==> src/rtl/fifo_pack_pkg.sv <==
// fifo_pack_pkg: shared state encoding and default sizing for the FIFO read packer
package fifo_pack_pkg;
  localparam int DEF_DATA_WIDTH = 4;
  localparam int DEF_PACK_RATIO = 4;
  typedef enum logic [1:0] {FILL, FLUSH_WAIT, FLUSH_EMIT} pack_state_t;
endpackage

==> src/rtl/fifo_pack_accum.sv <==
// fifo_pack_accum: lane accumulator with fill count and valid-lane mask
module fifo_pack_accum
  import fifo_pack_pkg::*;
#(
  parameter int DATA_WIDTH = DEF_DATA_WIDTH,
  parameter int PACK_RATIO = DEF_PACK_RATIO,
  parameter int CNT_WIDTH  = $clog2(PACK_RATIO + 1)
) (
  input  logic                                 rd_clk,
  input  logic                                 rd_rst,
  input  logic                                 cap_en,
  input  logic [DATA_WIDTH-1:0]                cap_data,
  input  logic                                 clr,
  output logic [CNT_WIDTH-1:0]                 acc_cnt,
  output logic [PACK_RATIO-1:0][DATA_WIDTH-1:0] lanes,
  output logic [PACK_RATIO-1:0]                keep
);
  always_comb begin
    keep = '0;
    for (int i = 0; i < PACK_RATIO; i++) keep[i] = CNT_WIDTH'(i) < acc_cnt;
  end
  // lanes are zeroed on every transfer so a partial word carries zero padding
  always_ff @(posedge rd_clk) begin
    if (rd_rst || clr) begin
      acc_cnt <= '0;
      lanes   <= '0;
    end else if (cap_en) begin
      for (int i = 0; i < PACK_RATIO; i++) if (acc_cnt == CNT_WIDTH'(i)) lanes[i] <= cap_data;
      acc_cnt <= acc_cnt + 1'b1;
    end
  end
endmodule

==> src/rtl/fifo_rd_packer.sv <==
// fifo_rd_packer: drains an async FIFO read port and packs PACK_RATIO entries per output word,
// with a flush path that emits a partial word marked by out_last.
module fifo_rd_packer
  import fifo_pack_pkg::*;
#(
  parameter int DATA_WIDTH = DEF_DATA_WIDTH,
  parameter int PACK_RATIO = DEF_PACK_RATIO,
  localparam int OUT_WIDTH = DATA_WIDTH * PACK_RATIO,
  localparam int CNT_WIDTH = $clog2(PACK_RATIO + 1)
) (
  input  logic                  rd_clk,
  input  logic                  rd_rst,
  input  logic                  fifo_empty,
  output logic                  fifo_rd_en,
  input  logic [DATA_WIDTH-1:0] fifo_rd_data,
  input  logic                  flush,
  output logic                  out_valid,
  input  logic                  out_ready,
  output logic [OUT_WIDTH-1:0]  out_data,
  output logic [PACK_RATIO-1:0] out_keep,
  output logic                  out_last,
  output logic                  flush_done
);
  pack_state_t                          state;
  logic                                 rd_pending;
  logic [CNT_WIDTH-1:0]                 acc_cnt;
  logic [PACK_RATIO-1:0][DATA_WIDTH-1:0] lanes;
  logic [PACK_RATIO-1:0]                keep;
  logic                                 out_free, xfer_full, xfer_part, xfer;

  fifo_pack_accum #(
    .DATA_WIDTH(DATA_WIDTH),
    .PACK_RATIO(PACK_RATIO),
    .CNT_WIDTH (CNT_WIDTH)
  ) u_accum (
    .rd_clk  (rd_clk),
    .rd_rst  (rd_rst),
    .cap_en  (rd_pending),
    .cap_data(fifo_rd_data),
    .clr     (xfer),
    .acc_cnt (acc_cnt),
    .lanes   (lanes),
    .keep    (keep)
  );

  // the in-flight read reserves a lane so the accumulator can never overflow
  always_comb begin
    out_free   = !out_valid || out_ready;
    xfer_full  = acc_cnt == CNT_WIDTH'(PACK_RATIO) && out_free && state != FLUSH_EMIT;
    xfer_part  = state == FLUSH_EMIT && acc_cnt != '0 && out_free;
    xfer       = xfer_full || xfer_part;
    fifo_rd_en = !rd_rst && !fifo_empty && state == FILL && !flush &&
                 ({1'b0, acc_cnt} + {{CNT_WIDTH{1'b0}}, rd_pending}) < (CNT_WIDTH + 1)'(PACK_RATIO);
  end

  always_ff @(posedge rd_clk) begin
    if (rd_rst) begin
      state      <= FILL;
      rd_pending <= 1'b0;
      out_valid  <= 1'b0;
      out_data   <= '0;
      out_keep   <= '0;
      out_last   <= 1'b0;
      flush_done <= 1'b0;
    end else begin
      rd_pending <= fifo_rd_en;
      flush_done <= 1'b0;
      if (xfer) begin
        out_valid <= 1'b1;
        out_data  <= lanes;
        out_keep  <= keep;
        out_last  <= xfer_part;
      end else if (out_ready) begin
        out_valid <= 1'b0;
      end
      unique case (state)
        FILL:       if (flush) state <= FLUSH_WAIT;
        FLUSH_WAIT: if (!rd_pending) state <= FLUSH_EMIT;
        FLUSH_EMIT: if (acc_cnt == '0 || out_free) begin
          state      <= FILL;
          flush_done <= 1'b1;
        end
        default:    state <= FILL;
      endcase
    end
  end
endmodule

==> config.mk <==
export PLATFORM = asap7
export DESIGN_NAME = fifo_rd_packer
export DESIGN_NICKNAME = d
export VERILOG_FILES = /design/src/rtl/fifo_pack_pkg.sv /design/src/rtl/fifo_pack_accum.sv /design/src/rtl/fifo_rd_packer.sv
export SDC_FILE = /design/constraint.sdc
export NUM_CORES = 1
export LEC_CHECK = 0
export BUFFER_PORTS_ARGS = -buffer_cell BUFx4_ASAP7_75t_R
export CORE_MARGIN = 1
export CORE_UTILIZATION = 56
export CORNER = TC
export CTS_BUF_LIST = BUFx4_ASAP7_75t_R
export DETAILED_ROUTE_END_ITERATION = 6
export PLACE_DENSITY = 0.79
export SYNTH_ARGS = -nofsm -noshare
export SYNTH_HDL_FRONTEND = slang
export SYNTH_SLANG_ARGS = --single-unit
export TNS_END_PERCENT = 5
==> constraint.sdc <==
# times in ps, capacitances in fF
create_clock -name rd_clk -period 350 [get_ports rd_clk]
set_input_delay 17.5 -clock rd_clk [delete_from_list [all_inputs] [get_ports rd_clk]]
set_output_delay 17.5 -clock rd_clk [all_outputs]
set_load 0.5 [all_outputs]
==> results of run 1 <==
[synthesized netlist by cell type (all sizes together)]
| master | count |
|---|---|
| OR4 | 3 |
| BUF | 19 |
| OAI21 | 1 |
| OA21 | 1 |
| AND4 | 14 |
| AND3 | 6 |
| OR5 | 1 |
| AOI211 | 3 |
| XOR2 | 1 |
| OR2 | 7 |
| AOI221 | 17 |
| DFFHQN | 45 |
| AO21 | 3 |
| INV | 30 |
| OA211 | 9 |
| AND5 | 1 |
| NOR2 | 12 |
| AND2 | 25 |
| XNOR2 | 2 |
| NAND2 | 10 |
| OR3 | 7 |
| NAND3 | 1 |
| AOI21 | 2 |
[worst max-delay path, delay by kind of cell, from the launching register on]
kind	cells	cell delay, ps
AOI/OAI and AO/OA	2	96
buffers and inverters	2	77
DFF	1	69
and+or+nand+nor	1	30
[power by group through the flow]
stage | registers (mW) | logic (mW) | clock network [mW]
2_1_floorplan | 0.163 | 0.0147 | 0
3_3_place_gp | 0.164 | 0.0191 | 0
3_5_place_dp | 0.164 | 0.0193 | 0
4_1_cts | 0.157 | 0.0195 | 0.0727
5_1_grt | 0.157 | 0.0204 | 0.0761
6_report | 0.157 | 0.0194 | 0.0720
[state kept, by name (all words and copies together), names as in the netlist]
register,cells
flush_done,1
out_data,16
out_keep,4
out_last,1
out_valid,1
rd_pending,1
state,2
u_accum.acc_cnt,3
u_accum.lanes,16
[worst max path at each step]
stage / slack, ps / depth (start not counted) / endpoint / startpoint
after floorplan: 122 / 5 / u_accum.acc_cnt[1]$_SDFFE_PP0P_ / state[1]$_SDFFE_PP0P_
after global placement: 77 / 5 / out_data[3]$_SDFFE_PP0P_ / state[1]$_SDFFE_PP0P_
after detailed placement: 73 / 5 / out_data[11]$_SDFFE_PP0P_ / state[1]$_SDFFE_PP0P_
after CTS: 67 / 5 / fifo_rd_en / state[1]$_SDFFE_PP0P_
after global routing: 53 / 5 / out_data[11]$_SDFFE_PP0P_ / state[1]$_SDFFE_PP0P_
final: 66 / 5 / out_data[3]$_SDFFE_PP0P_ / state[1]$_SDFFE_PP0P_
[final cells by class]
| cell class | instances | area share [%] |
|---|---|---|
| Clock buffer | 5 | 1.47 |
| Clock inverter | 1 | 0.168 |
| Inverter | 30 | 3.82 |
| Multi-Input combinational cell | 126 | 41.9 |
| Sequential cell | 45 | 37.7 |
| Tap cell | 54 | 4.53 |
| Timing Repair Buffer | 36 | 10.4 |
[layer usage]
metal | routed length [µm] | part of all wire (%) | global-route usage [%] | vias to the layer above
M1 | - | - | - | 791
M2 | 179 | 37 | 14.3 | 1028
M3 | 245 | 51 | 14.8 | 77
M4 | 35 | 7.3 | 2.93 | 25
M5 | 17 | 3.5 | 2.29 | 0
M6 | 0 | 0 | 0 | 0
M7 | 0 | 0 | 0 | -
[kinds of logic after synthesis]
group,after synthesis
compound gates,36
xor+xnor,3
buf+inv,49
flops,45
simple gates,87
[layout by cell type (no fill, tap or decap), types with 6 or more instances in the layout]
master,n
AND2x2,25
AND3x1,6
AND4x1,14
AOI221x1,17
BUFx4,37
DFFHQNx1,45
INVx1,29
NAND2x1,8
NOR2x1,12
OA211x2,9
OR2x2,6
OR3x1,7
[through the flow]
stage / power, mW / setup slack, ps / hold WS, ps
final: 0.248 / 66.0 / 5.75
after global routing: 0.254 / 53.0 / 5.02
after global placement: 0.183 / 77.0 / 54.4
after CTS: 0.249 / 67.3 / 5.40
after floorplan: 0.178 / 122 / 43.4
after detailed placement: 0.183 / 73.5 / 55.7
==> reports/metrics.csv, run 1 <==
metric;value;unit
H-tree level count;2;
layout-stage area growth over the synthesis result;12.5;%
DRC;0;
Syn Area/Cell;0.141;µm²
layout net count;253;
setup TNS;0;ps
total count of hold-check failures in the final report;0;
xor-xnor portion of the synthesized cell area;1.56;%
number of maximum-capacitance violations;0;
Placer Congestion;0.496;
sort of element at the start of the critical path;flop;
r2r endpoint;out_data[3]$_SDFFE_PP0P_;
TritonRoute pass-1 iters;3;
fraction of power consumed by the clock network;29.0;%
crit share post-route;81.1;%
cells along the critical path;INVx1 > NAND3x2 > AO21x2 > BUFx3 > AOI221x1;
sequential cell fraction of total power;63.2;%
delay contributed by the slowest stage of the critical path;75;ps
reg2reg start;state[1]$_SDFFE_PP0P_;
fraction of the mapped netlist area in adder cells;0;%
total via count after detailed routing;1921;
Layout Utilization;64.5;%
share of total power consumed by net switching;23.0;%
synthesized-area fraction occupied by ao, oa, aoi and oai cells;18.7;%
origin of the worst min-delay path;fifo_empty;
pin count of the biggest net entering global routing;33;
Placed Instance Area;34.1;µm²
transition time of the tightest slew-check pin;146;ps
cell types with the largest area share after synthesis;DFFHQNx1 (42%), AOI221x1 (11%), AND2x2 (7.1%);
Max Clock Freq;3520;MHz
cell row count;27;
die span in x;9.43;µm
Final Critical Period;284;ps
number of buffers inserted by port buffering;32;
Post-CTS Hold Fix Bufs;1;
number of failing setup endpoints in the final timing report;0;
reg2reg path depth;5;
unrepaired setup endpoints after global routing;false;
antenna viol nets, final;0;
vias per inst;6.47;
footprint of the flip-flops and latches;13.1;µm²
area of combinational cells with multiple inputs;14.6;µm²
Root Buffer Master;BUFx4;
Post-Synthesis Net Count;229;
floorplan die height;9.43;µm
combined area of all synthesized cells;30.9;µm²
number of buffers between clock root and the deepest sink;2;
number of flip-flops and latches in the synthesized netlist;45;
worst min-delay path class;in -> reg;
number of DRC markers in iteration 0;28;
Final Cell Area;34.8;µm²
crit path max-delay cell type;AO21x2;
kind of end point of the critical path;flop;
GR Util All Layers;7.09;%
Post CTS Setup Buffer Count;0;
total grt overflow;0;
Detail Placement HPWL;344;µm
Distinct cells, synth;30;
final non-filler cell total;297;
proportion of layout cells with a drive suffix above 1;37.9;%
worst-path maximum fanout;32;
placed cell count;290;
pwr dens;7140;nW/µm²
Logic pwr share;7.8;%
vias in the first global route;1830;
post-synthesis simple-gate area fraction;26.9;%
wire length of the first global-routing pass;812;µm
clock insertion delay at the later pin of the skew report;56;ps
Layout Skew;3.33;ps
data arrival time of the critical path;334;ps
routed len/inst;1.61;µm
antenna fix cells;0;
Max transition margin;54.2;%
outcome;completed;
number of buffers created by CTS;5;
end point of the most critical hold path;rd_pending$_SDFF_PP0_;
FILL cells;297;
peak supply drop;2.10;mV
initial cell density of the core;57.3;%
share of the yosys chip area belonging to registers;42.5;%
dominant cell type by area after synthesis;DFFHQNx1;
final routed wirelength across all metal layers;479;µm
Cell Int Power;0.191;mW
area fraction of the dominant cell type after synthesis;42.5;%
Required @ worst endpoint;400;ps
critical setup path kind;reg -> reg;
CTS tree;done;
number of clock sinks seen by CTS;45;
final-report max-slew violation count;0;
Clk pin slew, worst setup/hold paths;24;ps
Hold Path Depth;4;
Die Footprint;88.9;µm²
Top Ports;33;
leakage power total;34.4;nW
combinational family with the most area after synthesis;simple AND/OR/NAND/NOR gates;
count of yosys warnings during synthesis;1;
worst-case register-to-register setup slack;66;ps
number of gates given a new drive strength after cts;0;
switching power summed over all nets;0.0572;mW
number of cells produced by synthesis;220;
standard cell core area;53.9;µm²
Power figures use the tool's default switching activity.
==> run 2: changes to the inputs <==
- CORE_UTILIZATION: 56 -> 53
- clock period: 350 -> 237 ps (I/O delays scaled with it)
==> run 2 against run 1 <==
The flow now finishes with violations (setup timing). Routed wire length rose by 15%. Non-clock buffer count rose by 30. Design area rose by 9.5%. Critical path depth did not move. Count of clock-buffer cells in the layout rose by 2. Critical path type is now reg -> out. Largest power group unchanged.
==> reports/metrics.csv, run 2 (synthesized netlist as in run 1, its figures left out) <==
metric;value;unit
share of total power consumed by net switching;23.3;%
wire length of the first global-routing pass;908;µm
routed len/inst;1.67;µm
Max Clock Freq;4190;MHz
sequential cell fraction of total power;58.4;%
transition time of the tightest slew-check pin;75.4;ps
clock insertion delay at the later pin of the skew report;58;ps
worst min-delay path class;in -> reg;
Detail Placement HPWL;375;µm
Cell Int Power;0.303;mW
Required @ worst endpoint;225;ps
floorplan die height;9.64;µm
Clk pin slew, worst setup/hold paths;26;ps
Top Ports;33;
number of failing setup endpoints in the final timing report;4;
cell row count;27;
proportion of layout cells with a drive suffix above 1;47.1;%
Layout Utilization;69.1;%
fraction of power consumed by the clock network;32.3;%
data arrival time of the critical path;227;ps
total count of hold-check failures in the final report;0;
GR Util All Layers;7.87;%
antenna fix cells;0;
critical setup path kind;reg -> out;
largest registers;out_data (16), u_accum.lanes (16), out_keep (4);
sort of element at the start of the critical path;flop;
worst-path maximum fanout;2;
Final Critical Period;239;ps
final routed wirelength across all metal layers;552;µm
most common cell after layout, fill and taps aside;DFFHQNx1;
switching power summed over all nets;0.0922;mW
Placed Instance Area;35.9;µm²
die span in x;9.64;µm
Design Power;0.395;mW
pwr dens;10400;nW/µm²
layout-stage area growth over the synthesis result;23.2;%
leakage power total;41.3;nW
violated checks;setup timing;
Die Footprint;92.9;µm²
minimum setup slack after placement;-5.75;ps
Root Buffer Master;BUFx4;
kind of end point of the critical path;primary output;
outcome;finished, violations left;
initial cell density of the core;56.1;%
final worst-path setup slack;-1.59;ps
H-tree level count;2;
peak supply drop;3.34;mV
CTS tree;done;
total grt overflow;0;
number of buffers created by CTS;5;
crit share post-route;101;%
Logic pwr share;9.2;%
Placer Congestion;0.484;
vias in the first global route;2026;
antenna viol nets, final;0;
Layout Skew;3.52;ps
number of DRC markers in iteration 0;41;
total via count after detailed routing;2130;
number of buffers between clock root and the deepest sink;2;
unrepaired setup endpoints after global routing;true;
DRC;0;
final-report max-slew violation count;0;
number of maximum-capacitance violations;0;
vias per inst;6.45;
Final Cell Area;38.1;µm²
number of clock sinks seen by CTS;45;
TritonRoute pass-1 iters;3;
layout net count;284;
most frequent cells in the layout;DFFHQNx1 (45), BUFx4 (38), INVx1 (27), AND2x2 (25), BUFx3 (24);
number of buffers inserted by port buffering;32;
standard cell core area;55.1;µm²
Max transition margin;76.4;%
pin count of the biggest net entering global routing;21;
[run 2: cell count changes in the layout (fill, tap and decap cells not counted)]
cell and change:
AND4x1 -2, AND4x2 +2, AO21x2 +1, BUFx2 +4, BUFx3 +21, BUFx4 +1
BUFx4f +1, BUFx6f +5, INVx1 -2, INVx3 +1, INVx4 +1, OR4x1 -1
OR4x2 +1
[run 2: worst max-delay path: stages, from the launching register on]
cell and delay [ps]:
DFFHQNx1 61, INVx2 11, OR4x1 33, INVx1 12, AND4x1 33, BUFx4f 18
[run 2: area by class of cell]
cell class / instances / area, µm²
timing repair buffer: 66 / 6.47
clock inverter: 1 / 0.0875
inverter: 30 / 1.37
clock buffer: 7 / 0.714
sequential: 45 / 13.1
multi-input combinational: 127 / 14.7
fill: 286 / 17.0
tap: 54 / 1.57
[run 2: per-layer routing]
metal / track usage [%] / wire length, µm / vias to the layer above
M2: 17.0 / 216 / 1149
M5: 2.84 / 20 / 0
M7: 0 / 0 / -
M1: - / - / 857
M4: 2.90 / 44 / 23
M6: 0 / 0 / 0
M3: 15.6 / 270 / 101
[run 2: power groups by stage]
stage	Sequential (mW)	Combinational, mW	Clock (mW)
after floorplan	0.241	0.0217	0
after global placement	0.241	0.0317	0
after detailed placement	0.241	0.0320	0
after CTS	0.231	0.0356	0.128
after global routing	0.231	0.0379	0.134
final	0.231	0.0364	0.128
[run 2: final timing paths]
path / from / endpoint / slack (ps) / cells after the start
hold / removal: fifo_rd_data[0] / u_accum.lanes[4]$_SDFFE_PP0P_ / 2 / 3
setup reg to reg: u_accum.acc_cnt[0]$_SDFFE_PP0P_ / out_keep[1]$_SDFFE_PP0P_ / -0.6 / 6
hold reg to reg: out_keep[0]$_SDFFE_PP0P_ / out_keep[0]$_SDFFE_PP0P_ / 53 / 1
setup / recovery: state[1]$_SDFFE_PP0P_ / fifo_rd_en / -2 / 5
[run 2: repair_timing]
item / 4_1_cts / 5_1_grt
hold endpoints to repair: 5 / 1
resized for setup: 6 / 8
setup buffers: 7 / 1
endpoints found under the setup margin: 23 / 28
hold buffers: 4 / 1
gates cloned: 1 / 1
pin swaps: 4 / 4
[run 2: per-stage QoR]
step | setup TNS [ps] | hold slack (ps) | std cells
3_5_place_dp | -80.0 | 40.6 | 308
4_1_cts | -12.3 | 1.46 | 328
5_1_grt | -65.5 | 0.0470 | 330
6_report | -2.78 | 1.97 | 330
2_1_floorplan | 0 | 37.7 | 220
3_3_place_gp | -23.3 | 40.2 | 308
